===== config.mk =====
export PLATFORM = asap7
export DESIGN_NAME = epp_host
export DESIGN_NICKNAME = d
export VERILOG_FILES = /design/src/rtl/epp_host_pkg.sv /design/src/rtl/epp_sync2.sv /design/src/rtl/epp_host.sv
export SDC_FILE = /design/constraint.sdc
export NUM_CORES = 1
export LEC_CHECK = 0
export BUFFER_PORTS_ARGS = -buffer_cell BUFx4_ASAP7_75t_R
export CORE_MARGIN = 1
export CORE_UTILIZATION = 55
export CORNER = TC
export CTS_BUF_LIST = BUFx4_ASAP7_75t_R
export CTS_CLUSTER_SIZE = 10
export DETAILED_ROUTE_END_ITERATION = 16
export GPL_TIMING_DRIVEN = 1
export PLACE_DENSITY = 0.8
export SYNTH_ARGS = -nofsm -noshare
export SYNTH_HDL_FRONTEND = slang
export SYNTH_SLANG_ARGS = --single-unit

===== constraint.sdc =====
# times in ps, capacitances in fF
create_clock -name clk -period 290 [get_ports clk]
set_input_delay 29 -clock clk [delete_from_list [all_inputs] [get_ports clk]]
set_output_delay 29 -clock clk [all_outputs]
set_load 0.5 [all_outputs]

===== src/rtl/epp_host_pkg.sv =====
// Shared definitions for the EPP host controller.
//   op codes : request operation encoding on req_op
//   state_t  : controller state encoding
package epp_host_pkg;

  localparam logic [1:0] OP_DWR  = 2'b00;  // data write
  localparam logic [1:0] OP_DRD  = 2'b01;  // data read
  localparam logic [1:0] OP_AWR  = 2'b10;  // address write
  localparam logic [1:0] OP_BRST = 2'b11;  // bus reset (nInit pulse)

  typedef enum logic [2:0] {
    ST_IDLE,
    ST_SETUP,
    ST_STROBE,
    ST_RELEASE,
    ST_BUSRST
  } state_t;

  // True for ops that drive pport_data (address and data writes).
  function automatic logic op_drives_bus(input logic [1:0] op);
    return (op == OP_DWR) || (op == OP_AWR);
  endfunction

endpackage


===== src/rtl/epp_sync2.sv =====
// Two-flop synchronizer for a single asynchronous input.
//   clk   : sampling clock
//   reset : asynchronous active-high reset, both flops reset to 1
//   d     : asynchronous input
//   q     : synchronized output
module epp_sync2 (
  input  logic clk,
  input  logic reset,
  input  logic d,
  output logic q
);

  logic meta_q;
  logic sync_q;

  always_ff @(posedge clk or posedge reset) begin
    if (reset) begin
      meta_q <= 1'b1;
      sync_q <= 1'b1;
    end else begin
      meta_q <= d;
      sync_q <= meta_q;
    end
  end

  assign q = sync_q;

endmodule


===== src/rtl/epp_host.sv =====
// EPP host: turns single-byte requests into EPP address/data cycles with
// a strobe-setup phase, nWait handshake with timeout, and a bus reset op.
//   clk, reset               : clock, asynchronous active-high reset
//   req_valid/ready/op/data  : request handshake
//   resp_valid/data/timeout  : one-cycle completion pulse, read byte, abort flag
//   pd_out/pd_oe/pd_in       : parallel data pins (out, drive enable, in)
//   nWrite/nAddrStr/nDataStr/nInit : active-low host controls
//   nWait                    : asynchronous peripheral handshake
//
// state      | meaning
// -----------+-----------------------------------------------------------
// ST_IDLE    | ready for a request; all controls idle
// ST_SETUP   | nWrite/data stable for SETUP cycles before the strobe
// ST_STROBE  | strobe low, waiting for ws=0 (timed)
// ST_RELEASE | strobe high, waiting for ws=1 (timed)
// ST_BUSRST  | nInit low for RST_CYCLES cycles
module epp_host
  import epp_host_pkg::*;
#(
  parameter int SETUP      = 2,
  parameter int TIMEOUT    = 255,
  parameter int RST_CYCLES = 64
) (
  input  logic       clk,
  input  logic       reset,
  input  logic       req_valid,
  output logic       req_ready,
  input  logic [1:0] req_op,
  input  logic [7:0] req_data,
  output logic       resp_valid,
  output logic [7:0] resp_data,
  output logic       resp_timeout,
  output logic [7:0] pd_out,
  output logic       pd_oe,
  input  logic [7:0] pd_in,
  output logic       nWrite,
  output logic       nAddrStr,
  output logic       nDataStr,
  output logic       nInit,
  input  logic       nWait
);

  // Down-counter reload values; phase ends on the cycle the counter reads 0.
  localparam logic [7:0] SETUP_LD = 8'(SETUP - 1);
  localparam logic [7:0] TO_LD    = 8'(TIMEOUT - 1);
  localparam logic [7:0] RST_LD   = 8'(RST_CYCLES - 1);

  logic ws;

  epp_sync2 u_sync (
    .clk   (clk),
    .reset (reset),
    .d     (nWait),
    .q     (ws)
  );

  state_t     state_q, state_d;
  logic [7:0] cnt_q, cnt_d;
  logic [1:0] op_q, op_d;
  logic [7:0] data_q, data_d;
  logic [7:0] rdata_q, rdata_d;
  logic       resp_valid_q, resp_valid_d;
  logic       resp_timeout_q, resp_timeout_d;
  logic [7:0] resp_data_q, resp_data_d;
  logic       alive_q;
  logic       bus_active;

  always_ff @(posedge clk or posedge reset) begin
    if (reset) begin
      state_q        <= ST_IDLE;
      cnt_q          <= '0;
      op_q           <= OP_DWR;
      data_q         <= '0;
      rdata_q        <= '0;
      resp_valid_q   <= 1'b0;
      resp_timeout_q <= 1'b0;
      resp_data_q    <= '0;
      alive_q        <= 1'b0;
    end else begin
      state_q        <= state_d;
      cnt_q          <= cnt_d;
      op_q           <= op_d;
      data_q         <= data_d;
      rdata_q        <= rdata_d;
      resp_valid_q   <= resp_valid_d;
      resp_timeout_q <= resp_timeout_d;
      resp_data_q    <= resp_data_d;
      // Holds off req_ready until the first clock after reset release.
      alive_q        <= 1'b1;
    end
  end

  always_comb begin
    state_d        = state_q;
    cnt_d          = cnt_q;
    op_d           = op_q;
    data_d         = data_q;
    rdata_d        = rdata_q;
    resp_valid_d   = 1'b0;
    resp_timeout_d = 1'b0;
    resp_data_d    = resp_data_q;
    req_ready      = 1'b0;
    bus_active     = 1'b0;
    nAddrStr       = 1'b1;
    nDataStr       = 1'b1;
    nInit          = 1'b1;

    case (state_q)
      ST_IDLE: begin
        req_ready = alive_q;
        if (req_valid && alive_q) begin
          op_d   = req_op;
          data_d = req_data;
          if (req_op == OP_BRST) begin
            state_d = ST_BUSRST;
            cnt_d   = RST_LD;
          end else begin
            state_d = ST_SETUP;
            cnt_d   = SETUP_LD;
          end
        end
      end
      ST_SETUP: begin
        bus_active = 1'b1;
        if (cnt_q == 8'd0) begin
          state_d = ST_STROBE;
          cnt_d   = TO_LD;
        end else begin
          cnt_d = cnt_q - 8'd1;
        end
      end
      ST_STROBE: begin
        bus_active = 1'b1;
        if (op_q == OP_AWR) nAddrStr = 1'b0;
        else                nDataStr = 1'b0;
        // Level-sensitive: ws already low on entry acknowledges at once.
        if (!ws) begin
          rdata_d = pd_in;
          state_d = ST_RELEASE;
          cnt_d   = TO_LD;
        end else if (cnt_q == 8'd0) begin
          state_d        = ST_IDLE;
          resp_valid_d   = 1'b1;
          resp_timeout_d = 1'b1;
          resp_data_d    = 8'h00;
        end else begin
          cnt_d = cnt_q - 8'd1;
        end
      end
      ST_RELEASE: begin
        bus_active = 1'b1;
        if (ws) begin
          state_d      = ST_IDLE;
          resp_valid_d = 1'b1;
          resp_data_d  = (op_q == OP_DRD) ? rdata_q : 8'h00;
        end else if (cnt_q == 8'd0) begin
          state_d        = ST_IDLE;
          resp_valid_d   = 1'b1;
          resp_timeout_d = 1'b1;
          resp_data_d    = 8'h00;
        end else begin
          cnt_d = cnt_q - 8'd1;
        end
      end
      ST_BUSRST: begin
        nInit = 1'b0;
        if (cnt_q == 8'd0) begin
          state_d      = ST_IDLE;
          resp_valid_d = 1'b1;
          resp_data_d  = 8'h00;
        end else begin
          cnt_d = cnt_q - 8'd1;
        end
      end
      default: state_d = ST_IDLE;
    endcase

    // pd_oe and nWrite come from one term, so the bus is never driven
    // while nWrite is high.
    pd_oe  = bus_active && op_drives_bus(op_q);
    nWrite = !pd_oe;
  end

  assign pd_out       = data_q;
  assign resp_valid   = resp_valid_q;
  assign resp_timeout = resp_timeout_q;
  assign resp_data    = resp_data_q;

endmodule


==> run metrics, run 1 <==
vias in the first global route about 2.2k; worst-margin pin slew 103 ps; Die Wd 9.65 um; sequential area share after synthesis between 40% and 50%; Worst setup startpoint state_q[0]; clock transition at the registers of the reported paths between 20 and 30 ps; status finished clean; Final Hold Fails 0; CP Capture Point nAddrStr; IO Port Bufs 45; Setup WS post-layout 10.1 ps; crit-path max FO 4; Reg-to-Reg Start state_q[0]; FILL cells 285; IR drop worst, VDD 0.00414 V; largest net degree at the start of global routing 25; # H-tree levels 2; site row count 28; Slew headroom between 60% and 70%; final setup vio count 0; Startpoint Class flop; Reg power frac 34.2%; flop2flop setup slack 17 ps; count of different cell masters after synthesis 33; Fmax about 3.6 GHz; core area 57.6 sq um; area grow syn2layout 32.2%; max-cap violations 0; WP data required 261 ps; CTS tree built; most common cell after layout, fill and taps aside BUFx4; setup repair after global routing missed its margin false; antenna cells 0; CTS Buf Count 5; Ports 46; most frequent cells in the layout BUFx4 (51), TIEHIx1 (43), DFFASRHQNx1 (42); setup TNS 0 ps; global-route wire length before repair 939 um; die area roughly 93 sq um; Post-Syn Area 32.2 sq um; Net Switching 0.300 mW; Synth Area per Inst 0.148 sq um; Final HPWL DP 415 um; Finished Core Util about three quarters; Static Leak approximately 31 nW; Total Wirelength between 500 and 600 um; global route overflow 0; Synth warnings 1; residual DRC count 0; crit path cell chain BUFx6f > NAND2x2 > OR2x2 > OR3x1 > BUFx4; CTS Buffer Depth 2; Int Power 0.502 mW; Worst-Skew Late Latency 57 ps; layout cell share with drive strength beyond 1 38.9%; crit-path max cell delay 75 ps; synthesized netlist cell count 218; CP Capture Type output port; r2r worst-path depth 6; dpl ws just under 9 ps; cell area power density 18900 nW/um^2; minimum clock period 280 ps; Switching Share 37.4%; initial core utilization a little under three fifths; via count of the routed design 2309; DRT iter0 DRCs 26; wire per inst 1.42 um; HP Class input port to async pin; combinational power share between 50% and 60%; fin. max-slew vios 0; GPL Wtd Cong roughly 0.53; CTS Root Cell BUFx4; Die Height 9.65 um; DR pass1 iterations 2; number of synthesized register bits between 40 and 50; Avg Vias per Cell 5.92; Clock Skew 3.25 ps; worst r2r dst resp_data[0]; Crit Path Category flop to output port; clock network fraction of design power around 12%; nets about 360; Tcrit/Tclk final 96.5%; Critical Path AT between 200 and 300 ps; Num Clock Sinks 42; CTS resizes 0; post-route ant nets 0; Slowest-stage cell, CP DFFASRHQNx1; All-Layer GR Usage 8.07%
[critical path, delay by kind of cell (launching register included)]
| family | cells | cell delay, ps |
|---|---|---|
| flops | 1 | 75 |
| simple gates | 3 | 67 |
| buf+inv | 2 | 53 |
[cells in the mapped netlist]
| cell type | count | share of area, % |
|---|---|---|
| AO22x1 | 1 | 0.41 |
| AND3x2 | 1 | 0.32 |
| TIEHIx1 | 1 | 0.14 |
| XOR2x2 | 1 | 0.50 |
| AO21x1 | 8 | 2.2 |
| OR3x1 | 10 | 2.7 |
| AOI22x1 | 2 | 0.91 |
| MAJx2 | 1 | 0.41 |
| OA21x2 | 28 | 8.9 |
| NAND3x1 | 1 | 0.50 |
| OA22x2 | 1 | 0.45 |
| BUFx6f | 3 | 1.4 |
| OR4x1 | 1 | 0.32 |
| BUFx2 | 4 | 0.91 |
| OA211x2 | 1 | 0.36 |
| OAI21x1 | 2 | 0.73 |
| NAND3x2 | 1 | 0.91 |
| DFFASRHQNx1 | 42 | 50 |
| NAND2x1 | 25 | 6.8 |
| NOR2x1 | 5 | 1.4 |
| NAND2x2 | 2 | 0.91 |
| AND2x2 | 2 | 0.54 |
| OR2x2 | 3 | 0.82 |
| AND5x1 | 1 | 0.36 |
| OAI22x1 | 11 | 5.0 |
| AO221x1 | 2 | 0.91 |
| AOI21x1 | 1 | 0.36 |
| BUFx3 | 5 | 1.4 |
| AND3x4 | 2 | 1.3 |
| INVx2 | 1 | 0.18 |
| AND4x1 | 2 | 0.63 |
| AND3x1 | 12 | 3.3 |
| INVx1 | 35 | 4.8 |
[power groups by stage]
stage          sequential, mW  combinational, mW  clock (mW)
4_1_cts                 0.275              0.424      0.0985
2_1_floorplan           0.278              0.329           0
5_1_grt                 0.278              0.451       0.104
3_5_place_dp            0.285              0.404           0
6_report                0.274              0.430      0.0969
3_3_place_gp            0.284              0.400           0
[cells by family after synthesis]
kind of cell	synth area share, %
AO/OA/AOI/OAI	20.2
XOR/XNOR	0.499
adder cells (fa/ha/maj)	0.408
buffers and inverters	8.57
flip-flops	49.5
other	0.136
AND/OR/NAND/NOR	20.7
[what timing repair did]
item	4_1_cts	5_1_grt
setup buffers	3	2
setup endpoints to repair	4	2
hold buffers	17	1
endpoints found under the hold margin	16	1
[stage by stage]
stage,hold WS [ps],std cells,total power [mW],cell area (sq um)
2_1_floorplan,18.6,260,0.606,34.0
3_3_place_gp,41.6,359,0.684,39.9
3_5_place_dp,41.6,359,0.689,39.9
4_1_cts,0.519,387,0.797,42.3
5_1_grt,0.957,390,0.834,42.5
6_report,2.29,390,0.802,42.5
[worst min-delay path by stage]
stage / to / slack, ps / cells past startpoint
5_1_grt: op_q[0] / 1 / 2
6_report: pd_out[6] / 2 / 3
3_3_place_gp: u_sync.meta_q / 42 / 1
3_5_place_dp: u_sync.meta_q / 42 / 1
4_1_cts: rdata_q[4] / 0.5 / 2
2_1_floorplan: u_sync.meta_q / 19 / 0
[per-layer routing]
| metal | GRT usage [%] | wire (um) | up-vias |
|---|---|---|---|
| M1 | - | - | 904 |
| M2 | 17.8 | 193 | 1230 |
| M3 | 15.0 | 266 | 147 |
| M4 | 3.76 | 68 | 28 |
| M5 | 3.36 | 24 | 0 |
| M6 | 0 | 0 | 0 |
| M7 | 0 | 0 | - |
[flip-flops by register name, summed over array words and instances, names as in the netlist]
signal and flops:
resp_timeout 1, rdata_q 8, u_sync.meta_q 1, resp_valid 1, op_q 2, state_q 3, pd_out 8, u_sync.q 1
cnt_q 8, alive_q 1, resp_data 8
[area by class of cell]
class                      count  area, sq um  area share, %
clock buffer                   6        0.612           1.44
clock inverter                 2        0.160          0.377
inverter                      36         1.59           3.74
multi-input combinational    127         13.4           31.6
sequential                    42         15.9           37.4
tap                           56         1.63           3.84
tie                           43         1.88           4.42
timing repair buffer          78         7.28           17.1
Note: power is estimated with default switching activity, not from simulation.
==> inputs of run 2 (changes only) <==
--- a/config.mk
+++ b/config.mk
@@ -7,13 +7,13 @@
 export LEC_CHECK = 0
 export BUFFER_PORTS_ARGS = -buffer_cell BUFx4_ASAP7_75t_R
 export CORE_MARGIN = 1
-export CORE_UTILIZATION = 55
+export CORE_UTILIZATION = 58
 export CORNER = TC
 export CTS_BUF_LIST = BUFx4_ASAP7_75t_R
 export CTS_CLUSTER_SIZE = 10
 export DETAILED_ROUTE_END_ITERATION = 16
 export GPL_TIMING_DRIVEN = 1
-export PLACE_DENSITY = 0.8
+export PLACE_DENSITY = 0.84
 export SYNTH_ARGS = -nofsm -noshare
 export SYNTH_HDL_FRONTEND = slang
 export SYNTH_SLANG_ARGS = --single-unit
==> constraint.sdc (replaced) <==
# times in ps, capacitances in fF
create_clock -name clk -period 303 [get_ports clk]
set_input_delay 30.3 -clock clk [delete_from_list [all_inputs] [get_ports clk]]
set_output_delay 30.3 -clock clk [all_outputs]
set_load 0.5 [all_outputs]
==> run metrics, run 2 (synthesis gave the netlist of run 1 again) <==
Post-DP Area 40.0 sq um (was 39.9 sq um); Reg-to-Reg Start state_q[1] (was state_q[0]); max-cap violations 0 (unchanged); site row count 27 (was 28); minimum clock period 296 ps; global-route wire length before repair 925 um (was 939 um); most frequent cells in the layout BUFx4 (50), TIEHIx1 (43), DFFASRHQNx1 (42) (was BUFx4 (51), TIEHIx1 (43), DFFASRHQNx1 (42)); Net Switching 0.291 mW (was 0.300 mW); nets 353 (was 355); register area 15.9 sq um (unchanged); setup repair after global routing missed its margin false (unchanged); Die Height 9.45 um (was 9.65 um); flop2flop setup slack 26 ps (was 17 ps); Multi-input gate area 13.4 sq um (unchanged); FILL cells 256 (was 285); largest net degree at the start of global routing 24 (was 25); Die Wd 9.45 um (was 9.65 um); IO Port Bufs 45 (unchanged); Total Wirelength 588 um (was 553 um); CP Capture Point nAddrStr (unchanged); Int Power 0.469 mW (was 0.502 mW); CTS Buf Count 5 (unchanged); Final Hold Fails 0 (unchanged); setup TNS 0 ps (unchanged); Reg power frac 35.4% (was 34.2%); wire per inst 1.52 um (was 1.42 um); final setup vio count 0 (unchanged); area grow syn2layout 31.4% (was 32.2%); crit-path max FO 9 (was 4); Static Leak 31.2 nW (was 31.4 nW); Final HPWL DP 438 um (was 415 um); # H-tree levels 2 (unchanged); All-Layer GR Usage 8.25% (was 8.07%); worst hold slack 4.92 ps (was 2.29 ps); status finished clean (unchanged); combinational power share 52.4% (was 53.7%); antenna cells 0 (unchanged); GPL Wtd Cong 0.537 (was 0.533); IR drop worst, VDD 0.00407 V (was 0.00414 V); Tcrit/Tclk final 97.7%; DR pass1 iterations 3 (was 2); core area 53.9 sq um (was 57.6 sq um); WP data required 273 ps (was 261 ps); r2r worst-path depth 6 (unchanged); CTS Buffer Depth 2 (unchanged); Crit Path Category flop to output port (unchanged); initial core utilization 59.6% (was 55.9%); Num Clock Sinks 42 (unchanged); global route overflow 0 (unchanged); Switching Share 38.3% (was 37.4%); HP Class input port to flop (was input port to async pin); DRT iter0 DRCs 45 (was 26); fin. max-slew vios 0 (unchanged); die area 89.2 sq um (was 93.1 sq um); clock transition at the registers of the reported paths 26 ps (about the same); vias in the first global route 2087 (was 2154); CTS Root Cell BUFx4 (unchanged); clock network fraction of design power 12.2% (was 12.1%); via count of the routed design 2320 (was 2309); layout cell share with drive strength beyond 1 38.6% (was 38.9%); Slew headroom 55.0% (was 67.7%); most common cell after layout, fill and taps aside BUFx4 (unchanged); Clock Skew 3.50 ps (was 3.25 ps); CTS resizes 0 (unchanged); CP Capture Type output port (unchanged); CTS tree built (unchanged); worst-margin pin slew 144 ps (was 103 ps); worst r2r dst resp_data[1] (was resp_data[0]); Avg Vias per Cell 6.01 (was 5.92); Worst-Skew Late Latency 57 ps (about the same); cell area after layout 42.3 sq um (was 42.5 sq um); Worst setup startpoint state_q[2] (was state_q[0]); residual DRC count 0 (unchanged); post-route ant nets 0 (unchanged); Fmax 3.38 GHz; Ports 46 (unchanged); Startpoint Class flop (unchanged); Critical Path AT 266 ps (was 251 ps); cell area power density 18000 nW/um^2 (was 18900 nW/um^2)
run 2: changes by cell type in the layout (fill, tap and decap cells not counted), sizes merged:
cell	before	now
INV	38	39
BUF	84	81
run 2: per-stage QoR:
| step | worst slack (ps) | total power, mW | util [%] | cells |
|---|---|---|---|---|
| 2_1_floorplan | 39.1 | 0.580 | - | 260 |
| 3_3_place_gp | 37.3 | 0.658 | 74.2 | 358 |
| 3_5_place_dp | 33.6 | 0.664 | 74.2 | 358 |
| 4_1_cts | 1.11 | 0.756 | 77.2 | 378 |
| 5_1_grt | 1.64 | 0.786 | 78.4 | 386 |
| 6_report | 6.82 | 0.760 | 78.4 | 386 |
run 2: how the worst min path moves through the flow:
stage,start,endpoint,slack (ps),cells after the start
floorplan,nWait,u_sync.meta_q,20,0
global placement,nWait,u_sync.meta_q,43,1
detailed placement,nWait,u_sync.meta_q,43,1
CTS,req_data[6],pd_out[6],0.03,2
global route,req_op[1],op_q[1],3,2
finish,req_op[0],op_q[0],5,2
run 2: area by class of cell:
class / instances / share of cell area [%]
Clock buffer: 5 / 1.21
Tie cell: 43 / 4.45
Clock inverter: 3 / 0.586
Multi-Input combinational cell: 127 / 31.8
Sequential cell: 42 / 37.7
Tap cell: 54 / 3.73
Inverter: 36 / 3.76
Timing Repair Buffer: 76 / 16.8
run 2: routing by layer:
layer | vias to the layer above | GRT usage [%] | share of wire (%) | routed length, um
M1 | 900 | - | - | -
M5 | 0 | 2.95 | 3.7 | 22
M3 | 136 | 16.0 | 49 | 288
M4 | 24 | 3.33 | 10 | 59
M2 | 1260 | 18.3 | 37 | 217
M6 | 0 | 0 | 0 | 0
M7 | - | 0 | 0 | 0
run 2: worst max-delay path: stages, from the launching register on:
cell	delay, ps
DFFASRHQNx1	104
NAND2x2	16
OR2x2	30
OR3x1	32
BUFx4	27
run 2: what timing repair did:
action / 4_1_cts / 5_1_grt
hold buffers: 12 / 6
setup buffers: 0 / 2
hold endpoints to repair: 11 / 6
endpoints found under the setup margin: 0 / 1
run 2: power groups by stage:
| stage | clock, mW | combinational (mW) | sequential, mW |
|---|---|---|---|
| floorplan | 0 | 0.315 | 0.266 |
| global placement | 0 | 0.384 | 0.274 |
| detailed placement | 0 | 0.389 | 0.275 |
| CTS | 0.0931 | 0.392 | 0.271 |
| global route | 0.0974 | 0.416 | 0.273 |
| finish | 0.0925 | 0.398 | 0.269 |
==> inputs of run 3 (changes only) <==
--- a/config.mk
+++ b/config.mk
@@ -6,14 +6,17 @@
 export NUM_CORES = 1
 export LEC_CHECK = 0
 export BUFFER_PORTS_ARGS = -buffer_cell BUFx4_ASAP7_75t_R
-export CORE_MARGIN = 1
-export CORE_UTILIZATION = 58
+export CELL_PAD_IN_SITES_DETAIL_PLACEMENT = 1
+export CELL_PAD_IN_SITES_GLOBAL_PLACEMENT = 2
+export CORE_MARGIN = 1.2
+export CORE_UTILIZATION = 38
 export CORNER = TC
 export CTS_BUF_LIST = BUFx4_ASAP7_75t_R
 export CTS_CLUSTER_SIZE = 10
 export DETAILED_ROUTE_END_ITERATION = 16
 export GPL_TIMING_DRIVEN = 1
-export PLACE_DENSITY = 0.84
+export PLACE_DENSITY_LB_ADDON = 0.1
 export SYNTH_ARGS = -nofsm -noshare
 export SYNTH_HDL_FRONTEND = slang
 export SYNTH_SLANG_ARGS = --single-unit
+export TNS_END_PERCENT = 10
==> run metrics, run 3 (synthesis gave the netlist of run 1 again) <==
Setup WS post-layout 24.6 ps (was 6.82 ps); minimum clock period 278 ps (was 296 ps); cell area power density 17800 nW/um^2 (was 18000 nW/um^2); FILL cells 591 (was 256); DRT iter0 DRCs 38 (was 45); Final HPWL DP 491 um (was 438 um); nets 352 (was 353); Num Clock Sinks 42 (unchanged); layout cell share with drive strength beyond 1 38.7% (was 38.6%); dpl ws 19.6 ps (was 33.6 ps); IO Port Bufs 45 (unchanged); most common cell after layout, fill and taps aside BUFx4 (unchanged); final setup vio count 0 (unchanged); Static Leak 31.2 nW (about the same); hold path endpoint rdata_q[6] (was op_q[0]); worst-margin pin slew 105 ps (was 144 ps); Slew headroom 67.0% (was 55.0%); DR pass1 iterations 2 (was 3); status finished clean (unchanged); cell count after placement 367 (was 358); GPL Wtd Cong 0.506 (was 0.537); WP data required 273 ps (about the same); CP Capture Type output port (unchanged); Tcrit/Tclk final 91.9% (was 97.7%); Crit Path Category flop to output port (unchanged); Die Wd 11.6 um (was 9.45 um); die area 135 sq um (was 89.2 sq um); post-route ant nets 0 (unchanged); setup repair after global routing missed its margin false (unchanged); clock transition at the registers of the reported paths 24 ps (was 26 ps); max-cap violations 0 (unchanged); Critical Path AT 248 ps (was 266 ps); Total Wirelength 630 um (was 588 um); Avg Vias per Cell 5.69 (was 6.01); hold_sp pd_in[6] (was req_op[0]); site row count 33 (was 27); Startpoint Class flop (unchanged); CTS tree built (unchanged); All-Layer GR Usage 5.94% (was 8.25%); Fmax 3.59 GHz (was 3.38 GHz); residual DRC count 0 (unchanged); Worst-Skew Late Latency 56 ps (was 57 ps); worst r2r dst resp_data[5] (was resp_data[1]); Tot Pwr 0.758 mW (was 0.760 mW); wire per inst 1.59 um (was 1.52 um); core area 81.3 sq um (was 53.9 sq um); initial core utilization 39.6% (was 59.6%); hold path depth 2 (unchanged); crit-path max FO 9 (unchanged); Die Height 11.6 um (was 9.45 um); # H-tree levels 2 (unchanged); area grow syn2layout 32.2% (was 31.4%); HP Class input port to flop (unchanged); CTS Buffer Depth 2 (unchanged); largest net degree at the start of global routing 23 (was 24); via count of the routed design 2257 (was 2320); IR drop worst, VDD 0.00394 V (was 0.00407 V); Finished Core Util 52.3% (was 78.4%); Reg-to-Reg Start state_q[2] (was state_q[1]); global-route wire length before repair 1050 um (was 925 um); CTS Buf Count 5 (unchanged); antenna cells 0 (unchanged); r2r worst-path depth 5 (was 6); CTS Root Cell BUFx4 (unchanged); Finished Layout Cells 397 (was 386); global route overflow 0 (unchanged); setup TNS 0 ps (unchanged); most frequent cells in the layout BUFx4 (51), TIEHIx1 (43), DFFASRHQNx1 (42) (was BUFx4 (50), TIEHIx1 (43), DFFASRHQNx1 (42)); Ports 46 (unchanged); Clock Skew 3.25 ps (was 3.50 ps); vias in the first global route 2203 (was 2087); flop2flop setup slack 25 ps (was 26 ps); fin. max-slew vios 0 (unchanged); Final Hold Fails 0 (unchanged)
-- run 3: cell types whose count changed in the layout (fill, tap and decap cells not counted) --
cell   previous run  this run
INVx2             2         4
INVx4             1         0
INVx5             1         0
INVx1            35        34
BUFx2            18        17
BUFx4            50        51
-- run 3: worst max-delay path by stage --
| stage | end | from | depth (start not counted) | slack, ps |
|---|---|---|---|---|
| after detailed placement | cnt_q[5] | state_q[1] | 5 | 20 |
| after global placement | resp_data[5] | state_q[0] | 5 | 23 |
| final | nWrite | state_q[2] | 4 | 25 |
| after floorplan | cnt_q[4] | state_q[2] | 5 | 39 |
| after CTS | nWrite | state_q[2] | 4 | 21 |
| after global routing | nWrite | state_q[2] | 4 | 11 |
-- run 3: repair_timing --
item                                    in CTS  in global routing
setup buffers                                5                  0
hold buffers                                 3                 14
hold endpoints to repair                     5                 14
resized for setup                            0                  0
endpoints found under the setup margin       1                  0
-- run 3: critical path, cell delays in order (launching register included) --
cell and delay (ps):
DFFASRHQNx1 87, BUFx3 39, AND3x1 32, INVx1 9, BUFx4 25
-- run 3: stage by stage --
stage	cell area (sq um)	hold WS (ps)
floorplan	34.0	19.9
detailed placement	40.1	42.9
finish	42.5	3.65
CTS	41.5	0.0453
global route	42.5	0.0250
global placement	40.1	42.9
-- run 3: area by class of cell --
| type | count | area, sq um | area share [%] |
|---|---|---|---|
| repair buffers | 75 | 7.03 | 16.5 |
| multi-input cells | 127 | 13.4 | 31.6 |
| tie cells | 43 | 1.88 | 4.42 |
| well taps | 66 | 1.92 | 4.53 |
| inverters | 36 | 1.60 | 3.77 |
| clock buffers | 6 | 0.612 | 1.44 |
| flip-flops and latches | 42 | 15.9 | 37.4 |
| clock inverters | 2 | 0.117 | 0.274 |
-- run 3: layer usage --
metal / wire, um / track usage, %
M7: 0 / 0
M6: 0 / 0
M5: 27 / 1.97
M4: 43 / 2.29
M3: 301 / 11.7
M2: 257 / 13.2
-- run 3: where the power goes --
| group | total [mW] | leakage [nW] | internal [mW] | switching, mW |
|---|---|---|---|---|
| sequential | 0.266 | 6.93 | 0.215 | 0.0510 |
| clock | 0.0897 | 0.819 | 0.0375 | 0.0522 |
| combinational | 0.402 | 23.5 | 0.220 | 0.182 |
| total | 0.758 | 31.2 | 0.473 | 0.285 |
